--- src/rtl/spram_stream_loader.sv ---
// Frame buffer controller: streams words into a single-port RAM, then reads the
// frame back out through a 2-entry skid FIFO that hides the RAM read latency.
module spram_stream_loader #(
  parameter int AWIDTH    = 11,
  parameter int NUM_WORDS = 2048,
  parameter int DWIDTH    = 60
) (
  input  logic              clk,
  input  logic              resetn,
  input  logic              in_valid,
  output logic              in_ready,
  input  logic [DWIDTH-1:0] in_data,
  input  logic              in_last,
  input  logic              start_drain,
  output logic              out_valid,
  input  logic              out_ready,
  output logic [DWIDTH-1:0] out_data,
  output logic              out_last,
  output logic [AWIDTH:0]   frame_len,
  output logic              busy,
  output logic [AWIDTH-1:0] ram_address,
  output logic              ram_wren,
  output logic [DWIDTH-1:0] ram_data,
  input  logic [DWIDTH-1:0] ram_out
);

  localparam int CW = AWIDTH + 1;

  typedef enum logic [1:0] {S_FILL, S_FULL, S_DRAIN} state_t;

  state_t          state_q, state_d;
  logic [CW-1:0]   wr_ptr_q, wr_ptr_d;
  logic [CW-1:0]   rd_ptr_q, rd_ptr_d;
  logic [CW-1:0]   frame_len_q, frame_len_d;

  logic [DWIDTH-1:0] fifo_data_q [2];
  logic              fifo_last_q [2];
  logic              head_q, tail_q;
  logic [1:0]        count_q;
  logic              infl_q, infl_last_q;

  logic       accept, pop, issue, rd_is_last;
  logic [1:0] occ;

  assign in_ready   = resetn && (state_q == S_FILL) && (wr_ptr_q < CW'(NUM_WORDS));
  assign accept     = in_valid && in_ready;
  assign out_valid  = (count_q != 2'd0);
  assign out_data   = out_valid ? fifo_data_q[head_q] : '0;
  assign out_last   = out_valid && fifo_last_q[head_q];
  assign pop        = out_valid && out_ready;
  assign frame_len  = frame_len_q;
  assign busy       = (state_q != S_FILL);
  assign ram_data   = in_data;
  assign rd_is_last = (rd_ptr_q == frame_len_q - CW'(1));

  // A pop this cycle frees its slot in time for the word issued now, which is
  // what keeps the drain bubble-free; buffered + in-flight never exceeds 2.
  assign occ   = count_q + {1'b0, infl_q} - {1'b0, pop};
  assign issue = (state_q == S_DRAIN) && (rd_ptr_q < frame_len_q) && (occ < 2'd2);

  always_comb begin
    state_d     = state_q;
    wr_ptr_d    = wr_ptr_q;
    rd_ptr_d    = rd_ptr_q;
    frame_len_d = frame_len_q;
    ram_wren    = 1'b0;
    ram_address = '0;
    case (state_q)
      S_FILL: begin
        if (accept) begin
          ram_wren    = 1'b1;
          ram_address = wr_ptr_q[AWIDTH-1:0];
          wr_ptr_d    = wr_ptr_q + CW'(1);
          frame_len_d = wr_ptr_q + CW'(1);
          if (in_last || (wr_ptr_q == CW'(NUM_WORDS - 1))) state_d = S_FULL;
        end
      end
      S_FULL: begin
        if (start_drain) begin
          state_d  = S_DRAIN;
          rd_ptr_d = '0;
        end
      end
      S_DRAIN: begin
        if (issue) begin
          ram_address = rd_ptr_q[AWIDTH-1:0];
          rd_ptr_d    = rd_ptr_q + CW'(1);
        end
        if (pop && out_last) begin
          state_d     = S_FILL;
          wr_ptr_d    = '0;
          rd_ptr_d    = '0;
          frame_len_d = '0;
        end
      end
      default: state_d = S_FILL;
    endcase
  end

  always_ff @(posedge clk) begin
    if (!resetn) begin
      state_q     <= S_FILL;
      wr_ptr_q    <= '0;
      rd_ptr_q    <= '0;
      frame_len_q <= '0;
    end else begin
      state_q     <= state_d;
      wr_ptr_q    <= wr_ptr_d;
      rd_ptr_q    <= rd_ptr_d;
      frame_len_q <= frame_len_d;
    end
  end

  // ram_out carries the word issued last cycle; infl_q marks it for capture.
  always_ff @(posedge clk) begin
    if (!resetn) begin
      fifo_data_q[0] <= '0;
      fifo_data_q[1] <= '0;
      fifo_last_q[0] <= 1'b0;
      fifo_last_q[1] <= 1'b0;
      head_q         <= 1'b0;
      tail_q         <= 1'b0;
      count_q        <= 2'd0;
      infl_q         <= 1'b0;
      infl_last_q    <= 1'b0;
    end else begin
      infl_q      <= issue;
      infl_last_q <= issue && rd_is_last;
      if (pop) head_q <= ~head_q;
      if (infl_q) begin
        fifo_data_q[tail_q] <= ram_out;
        fifo_last_q[tail_q] <= infl_last_q;
        tail_q              <= ~tail_q;
      end
      count_q <= count_q + {1'b0, infl_q} - {1'b0, pop};
    end
  end

endmodule

--- config.mk ---
export PLATFORM = asap7
export DESIGN_NAME = spram_stream_loader
export DESIGN_NICKNAME = d
export VERILOG_FILES = /design/src/rtl/spram_stream_loader.sv
export SDC_FILE = /design/constraint.sdc
export NUM_CORES = 1
export LEC_CHECK = 0
export ABC_AREA = 0
export BUFFER_PORTS_ARGS = -buffer_cell BUFx2_ASAP7_75t_R
export CORE_ASPECT_RATIO = 1.1
export CORE_MARGIN = 1
export CORE_UTILIZATION = 30
export CORNER = WC
export DETAILED_ROUTE_END_ITERATION = 10
export HOLD_SLACK_MARGIN = 12.0
export PLACE_DENSITY = 0.59
export SYNTH_ARGS = -nofsm -noshare
export SYNTH_HDL_FRONTEND = slang
export SYNTH_SLANG_ARGS = --single-unit
--- constraint.sdc ---
# times in ps, capacitances in fF
create_clock -name clk -period 948 [get_ports clk]
set_input_delay 142.2 -clock clk [delete_from_list [all_inputs] [get_ports clk]]
set_output_delay 142.2 -clock clk [all_outputs]
set_load 10 [all_outputs]
* After elaboration in Yosys (flattened, before gate mapping) *
Memory sizes are Yosys's and may differ from the RTL's. A register that Yosys moved wholly into a read port is not among the register bits.
Index checks and enable logic that the tools add are counted.

storage, ports and cells
  bits in registers = 32
  memories = 2
  memory bits (writable) = 122
  logic and storage cells = 81

memories
  memory       words  width  read ports  clocked after Yosys merged registers in  wr ports  RTL line  RTL
  fifo_data_q  2      60     1           1                                        2         36        logic [DWIDTH-1:0] fifo_data_q [2];
  fifo_last_q  2      1      1           1                                        2         37        logic fifo_last_q [2];

operators by class
  bitwise gates (word level) = 2
  reductions and logical operators = 20
  multiplexer cells = 32
  $add $sub $neg = 5
  $lt $le $gt $ge = 3
  equal/unequal tests = 9

operators by type and width
  operator                                                               count
  60-bit 2-to-1 mux                                                      2
  12-bit 2-to-1 mux                                                      5
  60-bit OR reduction                                                    1
  12-bit one-hot mux with 2 select lines                                 2
  12-bit by 1-bit adder with 12-bit output (second input constant)       2
  11-bit 2-to-1 mux                                                      2
  11-bit one-hot mux with 2 select lines                                 1
  1-bit 2-to-1 mux                                                       15
  12-bit by 11-bit == test with 1-bit output (second input constant)     1
  12-bit == test                                                         1
  12-bit < comparator                                                    1
  12-bit < comparator (second input constant)                            1
  12-bit by 1-bit subtractor with 12-bit output (second input constant)  1
  1-bit logical AND                                                      9
  2-bit 2-to-1 mux                                                       4
  2-bit nonzero test                                                     4
  2-bit one-hot mux with 3 select lines                                  1
  3-bit AND reduction                                                    2
  2-bit by 1-bit != test with 1-bit output (second input constant)       2
  2-bit != test (second input constant)                                  2
  4-bit AND reduction                                                    1
  3-bit by 2-bit != test with 1-bit output (second input constant)       1
  2-bit by 1-bit adder with 2-bit output                                 1
  2-bit by 1-bit == test with 1-bit output (second input constant)       1
  7 further kinds                                                        8

* Depth between registers and ports, before layout *
Gate-level depths: netlist of run 1.

  depth after elaboration = 8
  depth in mapped cells = 10
  depth with buffers taken out = 8

* Worst setup path before layout of run 1 *
OpenSTA, ideal clock, no wires.

  kind = input to output
  start = input out_ready
  end = output ram_address[7]
  buffers on the path = 3
  slack = 267.1 ps
  required time = 805.8 ps
  stages on the path = 9
  arrival = 538.7 ps
  cells stage by stage = BUFx3 > OA21x2 > AO221x1 > AND3x1 > OA211x2 > AND2x2 > BUFx3 > AO32x1 > BUFx2

between the ends
  cells in the longest elaborated chain, start to end = 6

RTL lines
  what                                         RTL line  RTL
  start: declaration                           16        input logic out_ready,
  1-bit logical AND                            50        assign pop = out_valid && out_ready;
  2-bit by 1-bit subtractor with 2-bit output  58        assign occ = count_q + {1'b0, infl_q} - {1'b0, pop};
  2-bit < comparator                           59        assign issue = (state_q == S_DRAIN) && (rd_ptr_q < frame_len_q) && (occ < 2'd2);
  1-bit logical AND                            59
  11-bit 2-to-1 mux                            85        if (issue) begin
  11-bit one-hot mux with 2 select lines       68        case (state_q)
  end: declaration                             21        output logic [AWIDTH-1:0] ram_address,

Every way passes these cells.

* Worst setup path in the final report of run 1 *
  start = register frame_len_q[0], in the netlist frame_len[0]
  end = output ram_address[6]

between the ends
  cells in the longest elaborated chain, start to end = 5

RTL lines
  what                                                       RTL line  RTL
  start: declaration                                         34        logic [CW-1:0] frame_len_q, frame_len_d;
  start signal: assignment                                   110       frame_len_q <= frame_len_d;
  12-bit < comparator, on equally long branches              --
  1-bit logical AND, on equally long branches (2 in series)  --
  11-bit 2-to-1 mux, on equally long branches                --
  11-bit one-hot mux with 2 select lines *                   68

Mark *: on every way between the ends. The rest lies on a longest branch, timed or not.

==> flow_metrics.env, run 1 <==
export IMPL_status="finished clean"
export IMPL_cts_num_sinks=155
export IMPL_drt_pre_antenna_iters=4
export IMPL_cts_root_buf="BUFx4"
export IMPL_cts_buffers=17
export IMPL_ys_seq_area_share_pct=36.8
export IMPL_clk_pin_slew_worst_paths_ps=24
export IMPL_syn_inst=1047
export IMPL_mostFrequentLayoutCell="BUFx2"
export IMPL_die_w_um=21.3
export IMPL_ant_nets=0
export IMPL_synth_yosys_warnings=1
export IMPL_min_period_ps=808
export IMPL_cpPeakStageDelay_ps=127
export IMPL_cts_tree="built"
export IMPL_dieHeight_um=23.2
export IMPL_postCtsHoldBufs=0
export IMPL_skew_ps=7.62
export IMPL_end_kind="output port"
export IMPL_switchingPower_w=0.0000744
export IMPL_worst_path_max_delay_cell="DFFHQNx1"
export IMPL_switching_share_pct=21.9
export IMPL_finalHoldViolCount=0
export IMPL_die_area_um2=494
export IMPL_cap_violations=0
export IMPL_synth_seq_cells=155
export IMPL_r2r_start="count_q[1]$_SDFF_PN0_"
export IMPL_seqPwrFrac_pct=45.9
export IMPL_synth_compound_area_share_pct=24.4
export IMPL_vias=8473
export IMPL_gp_congestion=0.544
export IMPL_post_cts_setup_buffers=0
export IMPL_crit_arrival_ps=666
export IMPL_min_delay_path_depth=2
export IMPL_finalSetupTns_ps=0
export IMPL_row_count=78
export IMPL_min_to="fifo_data_q[1][43]$_SDFFCE_PN0P_"
export IMPL_grt_pass1_wl_um=4200
export IMPL_wire_per_inst_um=2.30
export IMPL_synth_simple_area_share_pct=17.5
export IMPL_ff2ff_path_depth=7
export IMPL_route_detailed_drc=0
export IMPL_nFillCells=1909
export IMPL_pre_cts_ws_ps=250
export IMPL_path_delay_family="compound AO/OA/AOI/OAI gates"
export IMPL_io_pin_count=274
export IMPL_cp_required_ps=806
export IMPL_num_antenna_cells=0
export IMPL_drt_iter0_drc=209
export IMPL_htreeDepth=4
export IMPL_synthAdderAreaFrac_pct=0.214
export IMPL_synth_comb_area_leader="compound AO/OA/AOI/OAI gates"
export IMPL_cp_cell_sequence="INVx1 -> OA211x2 -> OA222x2 -> OR3x1 -> AND2x2 -> AO32x1 -> BUFx2"
export IMPL_rrSetupSlack_ps=316
export IMPL_path_buf_inv=2
export IMPL_syn_cell_area_um2=123
export IMPL_clock_latency_ps=128
export IMPL_setup_viol=0
export IMPL_clock_path_buffers=2
export IMPL_area_growth_pct=5.89
export IMPL_finalCritPeriodShare_pct=85.2
export IMPL_p_int_w=0.000264
export IMPL_grt_pass1_vias=8004
export IMPL_coreArea_um2=405
export IMPL_synthXorXnorAreaFrac_pct=2.65
export IMPL_worstMarginPinSlew_ps=252
export IMPL_nets=1148
export IMPL_startpoint_type="flop"
export IMPL_hold_start="ram_out[43]"
export IMPL_pwr_density_cell_nw_per_um2=2620
export IMPL_overflow=0
export IMPL_cts_resized=0
export IMPL_comb_power_share_pct=7.5
export IMPL_final_layout_size_suffix_gt1_share_pct=32.2
export IMPL_grt_usage_pct=6.75
export IMPL_initial_core_util_pct=30.3
export IMPL_power_frac_clock_pct=46.6
export IMPL_leakage_nw=1820
export IMPL_rsz0062_at_grt="false"
export IMPL_grt_max_degree=62
export IMPL_netlist_cell_type_count=40
export IMPL_slew_viol_final=0
export IMPL_layout_common_cells="BUFx2 (159), INVx1 (157), DFFHQNx1 (154)"
export IMPL_portBuffers=153
export IMPL_place_hpwl_um=1860
export IMPL_peakVddDrop_uv=1110
export IMPL_hold_path_class="in2reg"
export IMPL_path_max_fanout=13
export IMPL_postLayoutSetupSlackWorst_ps=140
export IMPL_fmax_mhz=1240
export IMPL_crit_type="reg2out"
export IMPL_wl_um=2740
export IMPL_maxSlewHeadroom_pct=21.2
export IMPL_total_power_w=0.000340
export IMPL_rr_endpoint="frame_len[4]$_SDFFE_PN0P_"
export IMPL_synth_fp_nets=1173
export IMPL_avgViaCountPerCell=7.11
export IMPL_avgSynthCellArea_um2=0.117
## power by group through the flow
stage	clock network [W]	logic (W)	registers, W
3_5_place_dp	0	0.0000256	0.000161
6_report	0.000159	0.0000256	0.000156
3_3_place_gp	0	0.0000256	0.000161
4_1_cts	0.000161	0.0000257	0.000156
2_1_floorplan	0	0.0000363	0.000160
5_1_grt	0.000167	0.0000269	0.000156
## cell families (layout without fill, tap and decap cells)
logic type               Yosys count  count (layout)
buffers and inverters            369             357
AO/OA/AOI/OAI                    265             265
AND/OR/NAND/NOR                  236             236
flip-flops                       155             155
XOR/XNOR                          20              20
adder cells (fa/ha/maj)            2               2
## worst max-delay path by stage
stage / start / end / slack [ps] / cells after the start
finish: frame_len[0]$_SDFFE_PN0P_ / ram_address[6] / 140 / 7
floorplan: out_ready / ram_address[7] / 267 / 9
global placement: out_ready / ram_address[6] / 254 / 8
CTS: frame_len[0]$_SDFFE_PN0P_ / ram_address[6] / 136 / 7
global route: frame_len[0]$_SDFFE_PN0P_ / ram_address[6] / 107 / 7
detailed placement: out_ready / ram_address[6] / 250 / 8
## per-layer routing
metal	global-route usage, %	routed length [um]
M4	2.31	229
M6	0.300	12
M7	0	0
M5	2.48	112
M3	13.0	1270
M2	15.1	1120
## per-stage QoR
stage	cell area (um2)	hold WS (ps)	util [%]	std cells
2_1_floorplan	123	87.8	-	1047
3_3_place_gp	124	96.0	30.6	1159
3_5_place_dp	124	94.7	30.6	1159
4_1_cts	130	34.8	32.1	1191
5_1_grt	130	32.3	32.1	1191
6_report	130	46.6	32.1	1191
## cell type report
class / instances / area [um2] / area share, %
multi-input cells: 523 / 55.0 / 42.3
flip-flops and latches: 155 / 45.2 / 34.8
repair buffers: 162 / 11.9 / 9.17
inverters: 163 / 7.26 / 5.59
clock buffers: 27 / 5.63 / 4.33
well taps: 156 / 4.55 / 3.50
clock inverters: 5 / 0.423 / 0.325
## cells in the mapped netlist, drive strengths merged
master | instances | area [um2]
AO32 | 13 | 1.52
XOR2 | 5 | 0.802
AOI22 | 1 | 0.146
OR4 | 4 | 0.408
OAI21 | 3 | 0.350
DFFHQN | 155 | 45.2
NOR2 | 7 | 0.612
BUF | 206 | 15.3
AO21 | 79 | 6.91
INV | 163 | 7.26
NAND3 | 2 | 0.321
OR2 | 3 | 0.262
OA21 | 11 | 1.12
MAJ | 2 | 0.262
OR5 | 5 | 0.583
AND3 | 85 | 7.45
XNOR2 | 15 | 2.45
NAND2 | 79 | 7.03
AND4 | 7 | 0.714
OA211 | 71 | 8.28
OA31 | 2 | 0.437
AOI21 | 10 | 1.17
AND2 | 21 | 1.90
AO22 | 64 | 8.40
AO221 | 8 | 1.17
OA222 | 1 | 0.175
AND5 | 7 | 0.816
OAI22 | 2 | 0.292
OR3 | 16 | 1.41
## state kept, by name (all words and copies together), names as in the netlist, named ones only
signal,cells
infl_q,1
count_q,2
state_q,2
rd_ptr_q,12
fifo_last_q,2
tail_q,1
head_q,1
fifo_data_q,120
frame_len,12
infl_last_q,1
(Power assumes the default switching activity.)
==> run 2, diff against run 1 <==
Settings changed: BUFFER_PORTS_ARGS -buffer_cell BUFx2_ASAP7_75t_R to -buffer_cell BUFx4_ASAP7_75t_R.
==> run 2 against run 1 <==
Compared with the run above: die area unchanged; worst setup slack got worse by 3.0 ps; core utilization increased by 1.0 points; register-to-register slack improved by 3 ps; largest power group is now sequential cells.
==> flow_metrics.env, run 2 (synthesis gave the netlist of run 1 again) <==
export IMPL_status="finished clean"
export IMPL_initial_core_util_pct=30.3
export IMPL_wl_um=2740
export IMPL_mostFrequentLayoutCell="INVx1"
export IMPL_drt_iter0_drc=198
export IMPL_crit_type="reg2out"
export IMPL_portBuffers=153
export IMPL_clock_path_buffers=2
export IMPL_path_max_fanout=13
export IMPL_hold_path_class="in2reg"
export IMPL_cts_root_buf="BUFx4"
export IMPL_area_growth_pct=9.25
export IMPL_largest_register="fifo_data_q"
export IMPL_finalCritPeriodShare_pct=85.5
export IMPL_dieHeight_um=23.2
export IMPL_maxSlewHeadroom_pct=19.7
export IMPL_nets=1147
export IMPL_rsz0062_at_grt="false"
export IMPL_route_detailed_drc=0
export IMPL_grtUsagem2_pct=14.6
export IMPL_final_layout_size_suffix_gt1_share_pct=32.1
export IMPL_stdcell_count=1190
export IMPL_peakVddDrop_uv=947
export IMPL_worstMarginPinSlew_ps=257
export IMPL_drt_pre_antenna_iters=4
export IMPL_clk_pin_slew_worst_paths_ps=25
export IMPL_gp_congestion=0.545
export IMPL_seqPwrFrac_pct=46.3
export IMPL_setup_viol=0
export IMPL_clock_latency_ps=127
export IMPL_leakage_nw=2020
export IMPL_cts_tree="built"
export IMPL_layout_common_cells="INVx1 (157), BUFx4 (154), DFFHQNx1 (154)"
export IMPL_power_frac_clock_pct=45.3
export IMPL_cap_violations=0
export IMPL_slew_viol_final=0
export IMPL_finalHoldViolCount=0
export IMPL_grt_pass1_vias=7797
export IMPL_cts_num_sinks=155
export IMPL_nFillCells=1900
export IMPL_switchingPower_w=0.0000748
export IMPL_comb_power_share_pct=8.4
export IMPL_ant_nets=0
export IMPL_postCtsHoldBufs=0
export IMPL_coreArea_um2=405
export IMPL_cts_resized=0
export IMPL_io_pin_count=274
export IMPL_grt_pass1_wl_um=4160
export IMPL_crit_arrival_ps=669
export IMPL_num_antenna_cells=0
export IMPL_cp_required_ps=806
export IMPL_grt_max_degree=69
export IMPL_end_kind="output port"
export IMPL_p_int_w=0.000260
export IMPL_place_hpwl_um=1830
export IMPL_htreeDepth=4
export IMPL_avgViaCountPerCell=7.16
export IMPL_rrSetupSlack_ps=318
export IMPL_dp_cells=1158
export IMPL_largest_register_ffs=120
export IMPL_pwr_density_cell_nw_per_um2=2510
export IMPL_startpoint_type="flop"
export IMPL_vias=8516
export IMPL_grt_usage_pct=6.66
export IMPL_cts_buffers=17
export IMPL_fmax_mhz=1230
export IMPL_wire_per_inst_um=2.30
export IMPL_use_m3_pct=13.0
export IMPL_row_count=78
export IMPL_finalSetupTns_ps=0
export IMPL_m4_usage_pct=2.59
export IMPL_min_period_ps=811
export IMPL_switching_share_pct=22.2
export IMPL_post_cts_setup_buffers=0
export IMPL_skew_ps=7.33
export IMPL_die_area_um2=494
export IMPL_top_usage_layer="M2"
export IMPL_die_w_um=21.3
export IMPL_overflow=0
## run 2: layer usage
metal / part of all wire [%] / wire (um)
M2: 39 / 1080
M3: 46 / 1270
M4: 9.7 / 265
M5: 3.9 / 106
M6: 0.44 / 12
M7: 0 / 0
## run 2: per-stage QoR
step / total power [W] / area, um2 / setup WS (ps) / hold WS [ps] / util [%]
floorplan: 0.000197 / 123 / 267 / 87.8 / -
global placement: 0.000190 / 128 / 255 / 96.3 / 31.7
detailed placement: 0.000190 / 128 / 254 / 95.7 / 31.7
CTS: 0.000340 / 134 / 134 / 50.1 / 33.1
global route: 0.000346 / 134 / 110 / 45.6 / 33.1
finish: 0.000337 / 134 / 137 / 57.3 / 33.1
## run 2: critical path: stages, from the launching register on
cell and delay [ps]:
DFFHQNx1 128, INVx1 57, OA211x2 71, OA222x2 46
OR3x1 61, AND2x2 60, AO32x1 56, BUFx4 57
## run 2: final timing paths
| kind | cells after the start | start | endpoint |
|---|---|---|---|
| min reg2reg | 2 | infl_last_q$_SDFF_PN0_ | fifo_last_q[1]$_DFF_P_ |
| min | 3 | start_drain | state_q[0]$_SDFFE_PN0P_ |
| max | 7 | frame_len[0]$_SDFFE_PN0P_ | ram_address[4] |
| max reg2reg | 7 | flop | frame_len[4]$_SDFFE_PN0P_ |
## run 2: area by class of cell
type | instances | area [um2] | area share, %
clock buffers | 27 | 5.31 | 3.96
clock inverters | 5 | 0.467 | 0.348
inverters | 163 | 7.26 | 5.41
multi-input cells | 523 | 55.0 | 41.0
flip-flops and latches | 155 | 45.2 | 33.7
well taps | 156 | 4.55 | 3.39
repair buffers | 161 | 16.3 | 12.2
## run 2: power groups by stage
| stage | sequential (W) | combinational, W | clock (W) |
|---|---|---|---|
| final | 0.000156 | 0.0000283 | 0.000152 |
| after global routing | 0.000156 | 0.0000296 | 0.000160 |
| after global placement | 0.000161 | 0.0000283 | 0 |
| after floorplan | 0.000160 | 0.0000363 | 0 |
| after detailed placement | 0.000161 | 0.0000284 | 0 |
| after CTS | 0.000156 | 0.0000285 | 0.000155 |
==> run 3, diff against run 2 <==
Settings changed: CORE_MARGIN 1 to 1.2.
==> run 3 against run 2 <==
Compared with the run above: register-to-register slack improved by 9 ps; routed wire length grew 1.9%; cell count is essentially flat; cell area barely moved; sequential power barely moved; clock power about the same; die area rose by 3.6%; combinational power is essentially flat; sequential share of layout area is essentially flat; sequential cell count is the same; worst setup slack improved by 1.6 ps; core utilization barely moved; critical endpoint is now ram_address[5].
==> flow_metrics.env, run 3 (synthesis gave the netlist of run 1 again) <==
export IMPL_cts_tree="built"
export IMPL_avgViaCountPerCell=7.09
export IMPL_wire_per_inst_um=2.35
export IMPL_wl_um=2790
export IMPL_dp_cells=1158
export IMPL_cp_required_ps=806
export IMPL_post_cts_setup_buffers=0
export IMPL_htreeDepth=4
export IMPL_end_kind="output port"
export IMPL_nets=1147
export IMPL_clock_latency_ps=127
export IMPL_rsz0062_at_grt="false"
export IMPL_dr_wl_m3_um=1270
export IMPL_cap_violations=0
export IMPL_hold_path_class="in2reg"
export IMPL_route_detailed_drc=0
export IMPL_postLayoutSetupSlackWorst_ps=139
export IMPL_rrSetupSlack_ps=328
export IMPL_cts_buffers=17
export IMPL_finalSetupTns_ps=0
export IMPL_area_growth_pct=9.23
export IMPL_peakVddDrop_uv=968
export IMPL_dieHeight_um=23.6
export IMPL_vias=8430
export IMPL_clock_path_buffers=2
export IMPL_cts_num_sinks=155
export IMPL_crit_arrival_ps=667
export IMPL_largest_register="fifo_data_q"
export IMPL_routed_wl_m4_um=238
export IMPL_worst_path_max_delay_cell="DFFHQNx1"
export IMPL_overflow=0
export IMPL_clk_pin_slew_worst_paths_ps=24
export IMPL_path_delay_family="compound AO/OA/AOI/OAI gates"
export IMPL_portBuffers=153
export IMPL_io_pin_count=274
export IMPL_multi_input_area_um2=55.0
export IMPL_nFillCells=1883
export IMPL_num_antenna_cells=0
export IMPL_setup_viol=0
export IMPL_slew_viol_final=0
export IMPL_min_to="state_q[0]$_SDFFE_PN0P_"
export IMPL_status="finished clean"
export IMPL_row_count=78
export IMPL_pre_cts_ws_ps=251
export IMPL_path_max_fanout=13
export IMPL_crit_type="reg2out"
export IMPL_fin_hold_ws_ps=59.2
export IMPL_skew_ps=8.04
export IMPL_cp_cell_sequence="INVx1 -> OA211x2 -> OA222x2 -> OR3x1 -> AND2x2 -> AO32x1 -> BUFx4"
export IMPL_drt_iter0_drc=183
export IMPL_seqCellArea_um2=45.2
export IMPL_rr_endpoint="frame_len[4]$_SDFFE_PN0P_"
export IMPL_place_hpwl_um=1900
export IMPL_fmax_mhz=1240
export IMPL_grt_pass1_vias=7797
export IMPL_cpPeakStageDelay_ps=128
export IMPL_min_period_ps=809
export IMPL_path_buf_inv=2
export IMPL_postCtsHoldBufs=0
export IMPL_finalCritPeriodShare_pct=85.4
export IMPL_gp_congestion=0.534
export IMPL_leakage_nw=2030
export IMPL_cts_root_buf="BUFx4"
export IMPL_drt_pre_antenna_iters=4
export IMPL_finalHoldViolCount=0
export IMPL_coreArea_um2=405
export IMPL_maxSlewHeadroom_pct=21.6
export IMPL_initial_core_util_pct=30.3
export IMPL_final_layout_size_suffix_gt1_share_pct=32.0
export IMPL_layout_common_cells="INVx1 (157), BUFx4 (154), DFFHQNx1 (154)"
export IMPL_pwr_density_cell_nw_per_um2=2490
export IMPL_drt_m2_wl_um=1130
export IMPL_startpoint_type="flop"
export IMPL_grt_max_degree=83
export IMPL_grt_pass1_wl_um=4240
export IMPL_grt_usage_pct=6.52
export IMPL_die_area_um2=512
export IMPL_die_w_um=21.7
export IMPL_hold_start="start_drain"
export IMPL_fin_util_pct=33.1
export IMPL_mostFrequentLayoutCell="INVx1"
export IMPL_worstMarginPinSlew_ps=251
export IMPL_min_delay_path_depth=3
export IMPL_ff2ff_path_depth=7
export IMPL_ant_nets=0
export IMPL_stdcell_count=1189
export IMPL_cts_resized=0
export IMPL_largest_register_ffs=120
-- run 3: changes by cell type in the layout (fill, tap and decap cells not counted), sizes merged --
cell,delta
BUF,+2
INV,-3
-- run 3: area by class of cell --
class / count / share of cell area (%)
multi-input combinational: 523 / 41.0
sequential: 155 / 33.7
timing repair buffer: 161 / 12.3
inverter: 163 / 5.41
clock buffer: 29 / 4.10
tap: 156 / 3.39
clock inverter: 2 / 0.109
-- run 3: power by group --
part	switching [W]	internal, W
Sequential	0.00000149	0.000154
Clock	0.0000562	0.0000933
Combinational	0.0000138	0.0000130
Total	0.0000715	0.000260
-- run 3: how the worst max path moves through the flow --
stage / startpoint / to / depth (start not counted)
2_1_floorplan: out_ready / ram_address[7] / 9
3_3_place_gp: out_ready / ram_address[4] / 8
3_5_place_dp: out_ready / ram_address[5] / 8
4_1_cts: frame_len[0]$_SDFFE_PN0P_ / ram_address[5] / 7
5_1_grt: frame_len[0]$_SDFFE_PN0P_ / ram_address[6] / 7
6_report: frame_len[0]$_SDFFE_PN0P_ / ram_address[5] / 7
-- run 3: worst register-to-register path: stages, from the launching register on --
cell and delay (ps):
DFFHQNx3 186, NAND2x1 43, OA211x2 58, AOI21x1 72, OR3x2 94, OR5x1 92, XNOR2x1 26, AND2x4 31
-- run 3: through the flow --
stage                     instance area (um2)  total power [W]
final                                     134         0.000334
after CTS                                 134         0.000337
after global routing                      134         0.000344
after floorplan                           123         0.000197
after detailed placement                  128         0.000190
after global placement                    128         0.000190
-- run 3: routing by layer --
layer	part of all wire (%)	vias up	GRT usage (%)
M1	-	3337	-
M2	40	4487	14.4
M3	45	412	12.3
M4	8.5	176	2.75
M5	5.1	18	2.40
M6	0.39	0	0.261
M7	0	-	0
